`config.mk`:
```
export PLATFORM = ihp-sg13g2
export DESIGN_NAME = spi_mstr16
export DESIGN_NICKNAME = d
export VERILOG_FILES = /design/src/rtl/spi_mstr16.sv
export SDC_FILE = /design/constraint.sdc
export NUM_CORES = 1
export LEC_CHECK = 0
export BUFFER_PORTS_ARGS = -buffer_cell sg13g2_buf_2
export CELL_PAD_IN_SITES_DETAIL_PLACEMENT = 0
export CELL_PAD_IN_SITES_GLOBAL_PLACEMENT = 2
export CORE_ASPECT_RATIO = 1.4
export CORE_MARGIN = 22
export CORE_UTILIZATION = 36
export DETAILED_ROUTE_END_ITERATION = 8
export GPL_TIMING_DRIVEN = 0
export PLACE_DENSITY_LB_ADDON = 0.3
export SKIP_LAST_GASP = 1
export SLEW_MARGIN = 5
export SYNTH_ARGS = -nofsm -noshare
export SYNTH_HDL_FRONTEND = slang
export SYNTH_SLANG_ARGS = --single-unit
export TNS_END_PERCENT = 30
```
`constraint.sdc`:
```
create_clock -name clk -period 1.56 [get_ports clk]
set_input_delay 0.39 -clock clk [delete_from_list [all_inputs] [get_ports clk]]
set_output_delay 0.39 -clock clk [all_outputs]
set_load 0.005 [all_outputs]
```
`src/rtl/spi_mstr16.sv`:
```
// 16-bit SPI master, SCLK = clk/32, idle-high clock, MSB-first shift in/out.
// Optional `SPI_MSTR16_BUSY_EN adds the busy output.
module spi_mstr16 (
    input  logic        clk,
    input  logic        rst_n,
    input  logic        wrt,
    input  logic [15:0] cmd,
    input  logic        MISO,
    output logic        MOSI,
    output logic        SCLK,
    output logic        SS_n,
    output logic        done,
`ifdef SPI_MSTR16_BUSY_EN
    output logic        busy,
`endif
    output logic [15:0] rd_data
);

    typedef enum logic [1:0] {IDLE, XFER, BACKPORCH} state_t;

    state_t      state_q;
    logic [15:0] shft_q;
    logic [4:0]  div_q;
    logic [4:0]  div_d;
    logic [3:0]  bitcnt_q;
    logic        miso_q;
    logic        smpl_q;
    logic        sclk_q;
    logic        ss_n_q;
    logic        done_q;

    always_comb begin
        div_d = div_q + 5'd1;
    end

    always_ff @(posedge clk) begin
        if (!rst_n) begin
            state_q  <= IDLE;
            shft_q   <= '0;
            div_q    <= '0;
            bitcnt_q <= '0;
            miso_q   <= 1'b0;
            smpl_q   <= 1'b0;
            sclk_q   <= 1'b1;
            ss_n_q   <= 1'b1;
            done_q   <= 1'b0;
        end else begin
            case (state_q)
                IDLE: begin
                    if (wrt) begin
                        shft_q   <= cmd;
                        div_q    <= 5'b10111;
                        bitcnt_q <= '0;
                        smpl_q   <= 1'b0;
                        done_q   <= 1'b0;
                        ss_n_q   <= 1'b0;
                        state_q  <= XFER;
                    end
                end
                XFER: begin
                    div_q  <= div_d;
                    sclk_q <= div_d[4];
                    if (div_q == 5'b01111) begin
                        miso_q <= MISO;
                        smpl_q <= 1'b1;
                        if (bitcnt_q == 4'd15) begin
                            state_q <= BACKPORCH;
                        end
                    end
                    // smpl_q gates off the opening fall, which precedes any sample
                    if (div_q == 5'b11111 && smpl_q) begin
                        shft_q   <= {shft_q[14:0], miso_q};
                        bitcnt_q <= bitcnt_q + 4'd1;
                    end
                end
                BACKPORCH: begin
                    div_q <= div_d;
                    if (div_q == 5'b11111) begin
                        shft_q   <= {shft_q[14:0], miso_q};
                        bitcnt_q <= bitcnt_q + 4'd1;
                        sclk_q   <= 1'b1;
                        ss_n_q   <= 1'b1;
                        done_q   <= 1'b1;
                        state_q  <= IDLE;
                    end else begin
                        sclk_q <= div_d[4];
                    end
                end
                default: begin
                    state_q <= IDLE;
                end
            endcase
        end
    end

`ifdef SPI_MSTR16_BUSY_EN
    logic busy_q;

    always_ff @(posedge clk) begin
        if (!rst_n) begin
            busy_q <= 1'b0;
        end else begin
            busy_q <= (state_q != IDLE) && !(state_q == BACKPORCH && div_q == 5'b11111);
        end
    end

    assign busy = busy_q;
`endif

    assign MOSI    = shft_q[15];
    assign SCLK    = sclk_q;
    assign SS_n    = ss_n_q;
    assign done    = done_q;
    assign rd_data = shft_q;

endmodule

```
`ihp-sg13g2_excerpts/config.mk`:
```
# From ihp-sg13g2/config.mk (excerpt)
# A value set with ?= is a default, which the design's own settings replace.
export DONT_USE_CELLS += \
sg13g2_lgcp_1 \
sg13g2_sighold \
sg13g2_slgcp_1 \
sg13g2_dfrbp_2
export MIN_ROUTING_LAYER    ?= Metal2
export MAX_ROUTING_LAYER    ?= Metal5
```
`ihp-sg13g2_excerpts/tech.lef`:
```
# From ihp-sg13g2/lef/sg13g2_tech.lef (excerpt)
LAYER Metal2
  TYPE ROUTING ;
  DIRECTION VERTICAL ;
  PITCH 0.48 ;
  WIDTH 0.20 ;
END Metal2
LAYER Metal3
  TYPE ROUTING ;
  DIRECTION HORIZONTAL ;
  PITCH 0.42 ;
  WIDTH 0.20 ;
END Metal3
LAYER Metal4
  TYPE ROUTING ;
  DIRECTION VERTICAL ;
  PITCH 0.48 ;
  WIDTH 0.20 ;
END Metal4
LAYER Metal5
  TYPE ROUTING ;
  DIRECTION HORIZONTAL ;
  PITCH 0.42 ;
  WIDTH 0.20 ;
END Metal5
# From ihp-sg13g2/lef/sg13g2_stdcell.lef (excerpt)
SITE CoreSite
  CLASS CORE ;
  SIZE 0.48 BY 3.78 ;
END CoreSite
```
`ihp-sg13g2_excerpts/setRC.tcl`:
```
# From ihp-sg13g2/setRC.tcl (excerpt)
# kohm/um and pF/um, for estimates until the routed wires are extracted.
set_layer_rc -layer Metal2 -resistance 2.53519E-03 -capacitance 1.69121E-04
set_layer_rc -layer Metal3 -resistance 1.54329E-03 -capacitance 1.82832E-04
set_layer_rc -layer Metal4 -resistance 6.31424E-04 -capacitance 1.66454E-04
set_layer_rc -layer Metal5 -resistance 6.84051E-04 -capacitance 8.57431E-05
set_wire_rc -signal -resistance 2.07259E-03 -capacitance 1.73072E-04
set_wire_rc -clock -resistance 2.48603E-03 -capacitance 1.44812E-04
```
`ihp-sg13g2_excerpts/cells.lib`:
```
/* Excerpt of the cell library that the flow read, with its values unchanged. It holds, for a
   selection of cell families, the type with the most total area after synthesis of the first run.
   It also covers part of the worst setup path after synthesis of the first run. Delay tables are
   given for some arcs of that path, cut to the rows and columns near its slews and loads. Of an
   arc's conditions, only those that set its delay on the path are kept. Other cells, attributes and
   tables are omitted. */
/* ihp-sg13g2/lib/sg13g2_stdcell_typ_1p20V_25C.lib */
library (sg13g2_stdcell_typ_1p20V_25C) {
  delay_model : table_lookup;
  capacitive_load_unit (1,pf);
  leakage_power_unit : "1pW";
  time_unit : "1ns";
  voltage_unit : "1V";
  nom_temperature : 25;
  nom_voltage : 1.2;
  operating_conditions (sg13g2_stdcell_typ_1p20V_25C) {
    process : 1;
    temperature : 25;
    voltage : 1.2;
  }
  lu_table_template (TIMING_DELAY_7x7ds1) {
    variable_1 : input_net_transition;
    variable_2 : total_output_net_capacitance;
  }
  cell (sg13g2_a21oi_1) {
    area : 9.072;
    cell_leakage_power : 114.477;
    pin (Y) {
      direction : "output";
      function : "!((A1*A2)+B1)";
      timing () {
        related_pin : "B1";
        timing_sense : negative_unate;
        timing_type : combinational;
        when : "(A1 * !A2)";
        cell_rise (TIMING_DELAY_7x7ds1) {
          index_1 ("0.0966, 0.174");
          index_2 ("0.001, 0.0234");
          values ( \
            "0.0714742, 0.213119", \
            "0.0880628, 0.246723" \
          );
        }
      }
    }
    pin (A1) {
      direction : "input";
      capacitance : 0.00301392;
    }
    pin (A2) {
      direction : "input";
      capacitance : 0.00304949;
    }
    pin (B1) {
      direction : "input";
      capacitance : 0.00287829;
    }
  }
  cell (sg13g2_and2_1) {
    area : 9.072;
    cell_leakage_power : 137.61;
    pin (X) {
      direction : "output";
      function : "(A*B)";
    }
    pin (A) {
      direction : "input";
      capacitance : 0.00254256;
    }
    pin (B) {
      direction : "input";
      capacitance : 0.00253612;
    }
  }
  cell (sg13g2_buf_2) {
    area : 9.072;
    pin (X) {
      direction : "output";
      function : "A";
      timing () {
        related_pin : "A";
        timing_sense : positive_unate;
        timing_type : combinational;
        cell_rise (TIMING_DELAY_7x7ds1) {
          index_1 ("0.0186, 0.0966, 0.174");
          index_2 ("0.001, 0.0468, 0.078");
          values ( \
            "0.0560683, 0.126202, 0.169967", \
            "0.0935084, 0.164723, 0.20844", \
            "0.117733, 0.190429, 0.234213" \
          );
        }
      }
    }
    pin (A) {
      direction : "input";
      capacitance : 0.00261926;
    }
  }
  cell (sg13g2_dfrbpq_1) {
    area : 48.9888;
    cell_leakage_power : 510.516;
    pin (Q) {
      direction : "output";
      function : "IQ";
    }
    pin (CLK) {
      direction : "input";
      capacitance : 0.00276968;
    }
    pin (D) {
      direction : "input";
      capacitance : 0.00141962;
    }
    pin (RESET_B) {
      direction : "input";
      capacitance : 0.00508666;
    }
    ff (IQ,IQN) {
      clear : "RESET_B'";
      clocked_on : "CLK";
      next_state : "D";
    }
  }
  cell (sg13g2_dlygate4sd2_1) {
    area : 14.5152;
    pin (X) {
      direction : "output";
      function : "A";
      timing () {
        related_pin : "A";
        timing_sense : positive_unate;
        timing_type : combinational;
        cell_fall (TIMING_DELAY_7x7ds1) {
          index_1 ("0.0186, 0.0966");
          index_2 ("0.0234, 0.039");
          values ( \
            "0.251529, 0.287116", \
            "0.292912, 0.328505" \
          );
        }
      }
    }
    pin (A) {
      direction : "input";
      capacitance : 0.00148265;
    }
  }
  cell (sg13g2_inv_1) {
    area : 5.4432;
    pin (Y) {
      direction : "output";
      function : "!(A)";
      timing () {
        related_pin : "A";
        timing_sense : negative_unate;
        timing_type : combinational;
        cell_fall (TIMING_DELAY_7x7ds1) {
          index_1 ("0.0186, 0.0966, 0.174");
          index_2 ("0.0234, 0.039");
          values ( \
            "0.0721482, 0.106608", \
            "0.11785, 0.155482", \
            "0.151895, 0.196172" \
          );
        }
      }
    }
    pin (A) {
      direction : "input";
      capacitance : 0.00286745;
    }
  }
  cell (sg13g2_mux2_1) {
    area : 18.144;
    cell_leakage_power : 246.339;
    pin (X) {
      direction : "output";
      function : "(!S*A0)+(S*A1)";
      timing () {
        related_pin : "A0";
        timing_sense : positive_unate;
        timing_type : combinational;
        cell_rise (TIMING_DELAY_7x7ds1) {
          index_1 ("0.0186, 0.0966, 0.174");
          index_2 ("0.001, 0.0234");
          values ( \
            "0.0777625, 0.147273", \
            "0.112718, 0.182556", \
            "0.136505, 0.207222" \
          );
        }
      }
    }
    pin (A0) {
      direction : "input";
      capacitance : 0.00278055;
    }
    pin (A1) {
      direction : "input";
      capacitance : 0.00288461;
    }
    pin (S) {
      direction : "input";
      capacitance : 0.00505031;
    }
  }
  cell (sg13g2_nand2_1) {
    area : 7.2576;
    cell_leakage_power : 81.2456;
    pin (Y) {
      direction : "output";
      function : "!(A*B)";
    }
    pin (A) {
      direction : "input";
      capacitance : 0.00288593;
    }
    pin (B) {
      direction : "input";
      capacitance : 0.00297812;
    }
  }
}
```
# --- Yosys cells after proc, flatten, opt, wreduce, memory -nomap -nowiden ---
# Index checks and enable logic that the tools add are counted.
totals:
  regBits: 32
  input_bits: 20
  out_inout_bits: 20
  word_cells: 57
op_classes:
  add_sub_neg: 2
  eq_ne: 10
  n_mux: 22
  reduce_logical: 14
ops:
  columns: ["operator", "n"]
  rows:
  - ["two-way mux 16 bit", 3]
  - ["case mux 16 bit (3 select lines)", 1]
  - ["two-way mux 4 bit", 3]
  - ["case mux 4 bit (3 select lines)", 1]
  - ["inequality test 2 bit, second input constant", 5]
  - ["case mux 5 bit (2 select lines)", 1]
  - ["two-way mux 2 bit", 4]
  - ["AND reduction 4 bit", 2]
  - ["nonzero test 2 bit", 4]
  - ["case mux 1 bit (2 select lines)", 3]
  - ["case mux 2 bit (3 select lines)", 1]
  - ["AND reduction 3 bit", 2]
  - ["adder 5 x 1 -> 5 bit, second input constant", 1]
  - ["equality test 5 x 4 -> 1 bit, second input constant", 1]
  - ["equality test 5 bit, second input constant", 1]
  - ["two-way mux 5 bit", 1]
  - ["adder 4 x 1 -> 4 bit, second input constant", 1]
  - ["equality test 4 bit, second input constant", 1]
  - ["two-way mux 1 bit", 4]
  - ["AND reduction 2 bit", 2]
  - ["nonzero test 3 bit", 1]
  - ["equality test 2 x 1 -> 1 bit, second input constant", 1]
  - ["equality test 2 bit, second input constant", 1]
  - ["zero test 2 bit", 1]
  - ["other kinds (2)", 2]

# --- Logic depth before layout (Yosys ltp) ---
# Gate-level depths: netlist of the first run.
logic_depth:
  ltp_word: 4
  depth_mapped: 8
  mapped_depth_nobuf: 4

# --- Least setup slack after synthesis of the first run ---
# OpenSTA, ideal clock, no wires.
synth_path:
  kind: "input to register"
  startpoint: "in rst_n"
  endpoint: "reg shft_q[0] (netlist: rd_data[0])"
  setup_ns: 0.118
  arrival_time_ns: 1.060
  required_time_ns: 1.442
  slack_ns: 0.382
  path_stages: 5
  path_buffers: 2
  path_cell_list: "buf_2 -> inv_1 -> dlygate4sd2_1 -> a21oi_1 -> mux2_1"
synth_rtl:
  columns: ["element", "line", "source"]
  rows:
  - ["start, declared", "5", "input logic rst_n,"]
  - ["end signal, assigned", "51", "shft_q <= cmd;"]
  - ["end signal, assigned", "72", "shft_q <= {shft_q[14:0], miso_q};"]
  - ["end signal, assigned", "79", "shft_q <= {shft_q[14:0], miso_q};"]
  - ["end, declared", "22", "logic [15:0] shft_q;"]

# --- Worst setup path after layout of the first run ---
layout_path:
  startpoint: "reg state_q[0]"
  endpoint: "reg shft_q[4] (netlist: rd_data[4])"
layout_between:
  elab_chain_cells: 3
layout_rtl:
  columns: ["element", "line", "source"]
  rows:
  - ["start, declared", "21", "state_t state_q;"]
  - ["start signal, assigned", "38", "state_q <= IDLE;"]
  - ["start signal, assigned", "57", "state_q <= XFER;"]
  - ["start signal, assigned", "67", "state_q <= BACKPORCH;"]
  - ["equality test 2 x 1 -> 1 bit (tied with other cells)", "48", "case (state_q)"]
  - ["inequality test 2 bit (no line) / nonzero test 3 bit (equally long branches)", null, null]
  - ["AND reduction 4 bit (no line)", null, null]
# Parallel ways exist; a longest one is shown, timed or not.
# A chain may end at the register's enable or synchronous reset.

# --- Use of the excerpt's cells after synthesis of the first run ---
synth_cell_usage:
  columns: ["cell_type", "n", "area_um2"]
  rows:
  - ["dfrbpq_1", 32, 1567.6]
  - ["mux2_1", 17, 308.4]
  - ["nand2_1", 39, 283.0]
  - ["a21oi_1", 24, 217.7]
  - ["and2_1", 21, 190.5]
  - ["dlygate4sd2_1", 2, 29.0]
  - ["inv_1", 4, 21.8]
  - ["buf_2", 2, 18.1]
  - ["types not in the excerpt (23)", 88, 948.9]
  - ["total", 229, 3585.2]

# --- Slew, load and delay along the worst setup path after synthesis of the first run ---
# OpenSTA, ideal clock, no wires.
synth_path_start:
  kind: "input to register"
  port_arrival_ns: 0.3900
synth_arcs:
  columns: ["cell_type", "arc", "edges", "in_slew_ns", "fanout", "load_cap_pF", "arc_delay_ns", "out_arrival_ns"]
  rows:
  - ["buf_2", "A -> X", "rise -> rise", 0.0000, 10, 0.0264, 0.0858, 0.4758]
  - ["inv_1", "A -> Y", "rise -> fall", 0.0639, 9, 0.0251, 0.1027, 0.5785]
  - ["dlygate4sd2_1", "A -> X", "fall -> fall", 0.0880, 10, 0.0281, 0.2990, 0.8775]
  - ["a21oi_1", "B1 -> Y", "fall -> rise", 0.0978, 1, 0.0028, 0.0833, 0.9608]
  - ["mux2_1", "A0 -> X", "rise -> rise", 0.0636, 1, 0.0014, 0.0992, 1.0600]
synth_capture:
  arrival_time_ns: 1.0600
  required_time_ns: 1.4423
  slack_ns: 0.3823

==> results of run 1 <==
==> stage by stage <==
step | setup WS, ps | TNS (ps) | area, um^2 | hold slack, ps
finish | 84.2 | 0 | 4420 | 299
global route | -16.8 | -16.8 | 4420 | 325
CTS | -1.73 | -1.73 | 4410 | 306
detailed placement | -159 | -1400 | 4270 | 293
global placement | 120 | 0 | 4150 | 285
floorplan | 382 | 0 | 3810 | 272
==> tightest hold or removal path: cells and delay by family, from the launching register on <==
| family | cells | cell delay, ps |
|---|---|---|
| AOI/OAI and AO/OA | 1 | 50 |
| DFF | 1 | 180 |
| and+or+nand+nor | 1 | 40 |
==> per-layer routing <==
metal	global-route usage, %	vias to the layer above
Metal1	-	975
Metal2	15.9	774
Metal3	6.78	30
Metal4	0	0
Metal5	0	-
==> worst min-delay path by stage <==
stage,from,end,cells past startpoint
floorplan,miso_q,miso_q,2
global placement,miso_q,miso_q,2
detailed placement,miso_q,miso_q,2
CTS,miso_q,miso_q,2
global route,miso_q,miso_q,2
finish,miso_q,miso_q,2
==> power by group <==
group	total [mW]	internal (mW)	switching, mW
logic	0.210	0.104	0.106
registers	1.17	1.15	0.0181
clock network	0.412	0.211	0.201
==> area by class of cell <==
class                           count  area, um^2  area share [%]
Buffer                             18         261            5.91
Timing Repair Buffer               55         477            10.8
Sequential cell                    32        1570            35.5
Inverter                            4        21.8           0.493
Tie cell                           32         232            5.26
Clock buffer                        9         131            2.96
Multi-Input combinational cell    174        1730            39.1
==> layout by cell type, fill, tap and decap left out, drive strengths merged, types with 4 or more instances in the layout <==
cell    instances
buf            80
nand2          39
dfrbpq         32
tiehi          32
a21oi          25
and2           22
mux2           18
nand3          13
o21ai          11
nand4          10
nor2            9
nor3            6
inv             4
nor2b           4
nand2b          4
nor4            4
==> synthesized netlist by cell type <==
cell and count:
a21o_2 1, a21oi_1 24, a21oi_2 1, a221oi_1 1
a22oi_1 1, and2_1 21, and2_2 1, and4_1 1
buf_1 6, buf_2 2, buf_4 2, buf_8 6
dfrbpq_1 32, dlygate4sd2_1 2, inv_1 4, mux2_1 17
mux2_2 1, nand2_1 39, nand2b_1 4, nand3_1 13
nand3b_1 1, nand4_1 10, nor2_1 9, nor2b_1 4
nor3_1 6, nor4_1 4, o21ai_1 11, or2_1 1
tiehi 1, xnor2_1 2, xor2_1 1
==> repair_timing <==
| item | in CTS | in global routing |
|---|---|---|
| endpoints found under the setup margin | 8 | 9 |
| resized for setup | 1 | 4 |
| hold endpoints to repair | 0 | 0 |
| setup buffers | 1 | 0 |
| gates cloned | 0 | 0 |
| pin swaps | 1 | 0 |
==> registers in the layout (all words and copies together) (netlist names) <==
name / flops
SS_n: 1
smpl_q: 1
rd_data: 16
state_q: 2
done: 1
SCLK: 1
div_q: 5
bitcnt_q: 4
miso_q: 1
==> cells by family (layout without fill, tap and decap cells) <==
logic type | count (synthesis) | count (layout) | synth area share [%]
AOI/OAI and AO/OA | 39 | 39 | 10.4
xor gates and xnor gates | 3 | 3 | 1.21
muxes | 18 | 18 | 9.16
and+or+nand+nor | 114 | 114 | 27.4
other | 1 | 32 | 0.202
buffers and inverters | 22 | 86 | 7.89
DFF | 32 | 32 | 43.7
==> flow_summary_export.csv, run 1 <==
group,metric,value,unit
worst_setup_path,timing.critical_path.slowest_stage_cell,"dfrbpq_1",
floorplan,die_h,162,um
clock_tree,maximum_level_of_the_cts_h_tree,3,
placement,port_buffers,38,
worst_setup_path,critical-path-top-delay-family,"buffers and inverters",
sta,maxClockFrequency,678,MHz
detailed_routing,detail_route.iter0.violations,78,
worst_setup_path,critical_path.reg2reg.startpoint,"state_q[0]",
clock_tree,cts-buffers-inserted,9,
detailed_routing,wl,7.82,mm
clock_tree,clock_tree.root_cell,"buf_4",
pwr,static-leakage-power,352,nW
floorplan,tap_cells,0,
placement,gp_congestion,0.480,
sta,timing.slew.headroom,85.9,%
worst_setup_path,worst_ep_arrival_time,1590,ps
worst_setup_path,worst-r2r-cell-count,8,
worst_setup_path,rrSetupSlack,80,ps
worst_setup_path,r2r_end,"rd_data[4]",
logic_synthesis,synthesis.area,3590,um^2
global_route,grt_antenna_before_repair,0,
clock_tree,tritoncts,"done",
floorplan,boundaryPins,40,
clock_tree,clkSlewWorstSetupHoldPaths,40,ps
detailed_routing,routed_via_count,1779,
global_route,grt_overflow_total,0,
worst_setup_path,timing.critical_path.slowest_cell_delay,210,ps
sta,slew_at_the_pin_closest_to_its_max_slew_limit,354,ps
detailed_routing,route.detailed.drc,0,
logic_synthesis,ys_warn_count,1,
detailed_routing,maxUsedRoutingLayer,"Metal4",
worst_setup_path,setup.worst_path.start,"state_q[0]",
flow_run,cap_viol_max_count,0,
worst_setup_path,timing.setup.critical_path_class,"reg -> reg",
clock_tree,worst_skew_pair.late_latency,230,ps
floorplan,placeableCoreArea,9840,um^2
worst_setup_path,peak_fanout_along_the_critical_path,8,
worst_setup_path,critical_path.cell_chain,"buf_1, buf_1, xor2_1, buf_1, buf_2, nand2_1, a21oi_1, mux2_1",
logic_synthesis,synth.top_cell.area_share,43.7,%
logic_synthesis,synth_area_leaders,"dfrbpq_1 44%, mux2_1 8.6%, nand2_1 7.9%",
clock_tree,maximum_buffer_depth_of_the_clock_tree,2,
clock_tree,numClockSinks,32,
detailed_routing,metal3_length,2.89,mm
worst_setup_path,timing.critical_path.from_type,"flop",
placement,placed_cells_incl_taps,314,
placement,dp_hpwl,6.14,mm
clock_tree,post_cts_hold_buffer_count,0,
logic_synthesis,share_of_synthesized_area_occupied_by_flip_flops_and_latches,43.7,%
sta,hold_violations,0,
pwr,total_power,1.79,mW
detailed_routing,detailed_routed_wire_length_on_metal4,122,um
detailed_routing,detail_route.first_pass.iterations,4,
global_route,grt_start_max_net_pins,9,
hold_path,worst_hold_path_type,"reg -> reg",
sta,fin_crit,1480,ps
layout,nNetsFinal,346,
layout,finalCoreUtilization,44.9,%
sta,finalSetupViolations,0,
global_route,grt_first_pass_wirelength,11.9,mm
sta,final-max-slew-violation-count,0,
detailed_routing,drt.antenna.violating_nets,0,
floorplan,fp.dieW,128,um
pwr,cellPowerDensity,405,nW/um^2
logic_synthesis,syn_area_per_cell,15.7,um^2
worst_setup_path,worst_path_most_repeated_cell,"buf_1",
layout,post_route_cells_drive_above_1_share,20.4,%
layout,fillerInstances,646,
logic_synthesis,synthesis.instances,229,
logic_synthesis,synth_top_area_cell,"dfrbpq_1",
worst_setup_path,cp_num_buf_inv,4,
sta,grt_setup_unrepaired,"yes",
worst_setup_path,data_required_time_of_the_worst_path,1670,ps
logic_synthesis,yosys.cell_types.count,31,
sta,post-route-period-util,94.6,%
run_status,status,"finished clean",
worst_setup_path,number_of_gates_on_the_worst_path_with_buffers_counted,8,
detailed_routing,post_drt_wl_per_cell,24.1,um
sta,finClkSkew,2.72,ps
layout,antenna_cells_inserted,0,
global_route,gr-usage-all-layers,5.40,%
layout,layoutNonFillerInstCount,324,
floorplan,initial_utilization,36.4,%
pwr,worst_ir_drop_vdd,2.66,mV
sta,drv_fanout,0,
detailed_routing,metal2Wirelength,4.81,mm
worst_setup_path,setup.worst_path.end_class,"flop",
floorplan,placementRows,31,
floorplan,die-area,20800,um^2
layout,area_delta_synth_final,23.2,%
global_route,first_global_vias,1787,
logic_synthesis,ys_seq_elements,32,
worst_setup_path,critical_path.endpoint,"rd_data[4]",
detailed_routing,route.detailed.vias_per_inst,5.49,
Power figures use the tool's default switching activity.
==> run 2: changes to the inputs <==
--- a/config.mk
+++ b/config.mk
@@ -8,7 +8,6 @@
 export BUFFER_PORTS_ARGS = -buffer_cell sg13g2_buf_2
 export CELL_PAD_IN_SITES_DETAIL_PLACEMENT = 0
 export CELL_PAD_IN_SITES_GLOBAL_PLACEMENT = 2
-export CORE_ASPECT_RATIO = 1.4
 export CORE_MARGIN = 22
 export CORE_UTILIZATION = 36
 export DETAILED_ROUTE_END_ITERATION = 8
==> flow_summary_export.csv, run 2 (synthesized netlist as in run 1, its figures left out) <==
group,metric,value,unit
clock_tree,clock_tree.root_cell,"buf_4",
pwr,worst_ir_drop_vdd,2.42,mV
worst_setup_path,worst-r2r-cell-count,10,
sta,maxClockFrequency,714,MHz
layout,antenna_cells_inserted,0,
sta,final-max-slew-violation-count,0,
sta,grt_setup_unrepaired,"no",
worst_setup_path,setup.worst_path.end_class,"flop",
detailed_routing,drt.antenna.violating_nets,0,
clock_tree,cts-buffers-inserted,9,
placement,port_buffers,38,
worst_setup_path,timing.critical_path.from_type,"flop",
global_route,grt_first_pass_wirelength,11.6,mm
layout,nNetsFinal,346,
sta,hold_violations,0,
hold_path,hold_path_depth,2,
run_status,status,"finished clean",
pwr,static-leakage-power,350,nW
global_route,grt_start_max_net_pins,9,
sta,timing.slew.headroom,87.0,%
pwr,total_power,1.78,mW
layout,mostFrequentLayoutCell,"buf_2",
global_route,gr-usage-all-layers,5.18,%
floorplan,tap_cells,0,
worst_setup_path,r2r_end,"rd_data[2]",
flow_run,cap_viol_max_count,0,
worst_setup_path,rrSetupSlack,160,ps
floorplan,initial_utilization,36.7,%
global_route,grt_overflow_total,0,
worst_setup_path,critical_path.reg2reg.startpoint,"div_q[0]",
detailed_routing,routed_via_count,1703,
detailed_routing,metal3_length,3.25,mm
detailed_routing,detail_route.iter0.violations,79,
detailed_routing,metal2Wirelength,4.03,mm
detailed_routing,post_drt_wl_per_cell,22.7,um
worst_setup_path,worst_ep_arrival_time,1500,ps
detailed_routing,route.detailed.drc,0,
layout,postLayoutCellArea,4410,um^2
detailed_routing,wl,7.34,mm
sta,setup_total_negative_slack,0,ps
placement,dp_hpwl,5.69,mm
sta,post-route-period-util,89.8,%
worst_setup_path,setup.worst_path.start,"div_q[0]",
detailed_routing,detail_route.first_pass.iterations,4,
detailed_routing,detailed_routed_wire_length_on_metal4,67,um
sta,finalSetupViolations,0,
floorplan,placeableCoreArea,9770,um^2
hold_path,worst_hold_path_type,"reg -> reg",
layout,layout_common_cells,"43 x buf_2, 39 x nand2_1, 32 x dfrbpq_1, 32 x tiehi, 24 x a21oi_1",
worst_setup_path,peak_fanout_along_the_critical_path,8,
clock_tree,maximum_buffer_depth_of_the_clock_tree,2,
layout,largest_register_ffs,16,
sta,final.setup.worst_slack,159,ps
floorplan,die-area,20700,um^2
floorplan,fp.dieW,144,um
layout,area_delta_synth_final,23.1,%
detailed_routing,route.detailed.vias_per_inst,5.26,
layout,post_route_cells_drive_above_1_share,19.8,%
sta,finClkSkew,6.52,ps
sta,slew_at_the_pin_closest_to_its_max_slew_limit,325,ps
clock_tree,numClockSinks,32,
layout,fillerInstances,626,
floorplan,placementRows,26,
sta,drv_fanout,0,
placement,preCtsSetupSlack,-146,ps
floorplan,boundaryPins,40,
global_route,first_global_vias,1851,
pwr,cellPowerDensity,403,nW/um^2
floorplan,die_h,144,um
clock_tree,clkSlewWorstSetupHoldPaths,40,ps
clock_tree,maximum_level_of_the_cts_h_tree,3,
placement,placed_area,4270,um^2
global_route,grt_antenna_before_repair,0,
clock_tree,tritoncts,"done",
sta,fin_crit,1400,ps
clock_tree,worst_skew_pair.late_latency,220,ps
worst_setup_path,critical_path.endpoint,"rd_data[2]",
worst_setup_path,data_required_time_of_the_worst_path,1660,ps
placement,gp_congestion,0.471,
worst_setup_path,timing.setup.critical_path_class,"reg -> reg",
[run 2: area by class of cell]
type,instances,area (um^2),area share [%]
buffer,18,261,5.92
multi-input combinational,174,1730,39.1
clock buffer,9,131,2.96
inverter,4,21.8,0.493
timing repair buffer,55,474,10.7
tie,32,232,5.26
sequential,32,1570,35.5
[run 2: worst min-delay path by stage]
stage | start | to
finish | miso_q | miso_q
CTS | miso_q | miso_q
floorplan | miso_q | miso_q
detailed placement | miso_q | miso_q
global route | miso_q | miso_q
global placement | miso_q | miso_q
[run 2: power breakdown]
part	internal [mW]	switching [mW]
Sequential	1.15	0.0176
Clock	0.211	0.196
Combinational	0.103	0.102
Total	1.46	0.316
[run 2: repair_timing]
item | CTS | global route
setup buffers | 1 | 0
hold buffers | 0 | 0
setup endpoints to repair | 8 | 8
gates resized for setup | 1 | 2
pin swaps | 1 | 0
endpoints found under the hold margin | 0 | 0
[run 2: critical path, stage by stage, from the launching register on]
cell      delay (ps)
dfrbpq_1         190
buf_8             70
buf_2            110
and4_1           170
buf_8             90
and2_2           110
buf_8             80
a21oi_2           80
buf_8             90
buf_2            130
mux2_1           160
[run 2: routing by layer]
metal / up-vias / GRT usage, % / part of all wire, %
Metal1: 971 / - / -
Metal2: 723 / 13.5 / 55
Metal3: 9 / 7.93 / 44
Metal4: 0 / 0 / 0.91
Metal5: - / 0 / 0
[run 2: per-stage QoR]
step	hold slack (ps)	instances	utilization, %
global route	333	324	45.2
detailed placement	292	314	43.7
finish	302	324	45.2
global placement	286	298	42.5
floorplan	272	260	-
CTS	303	324	45.2
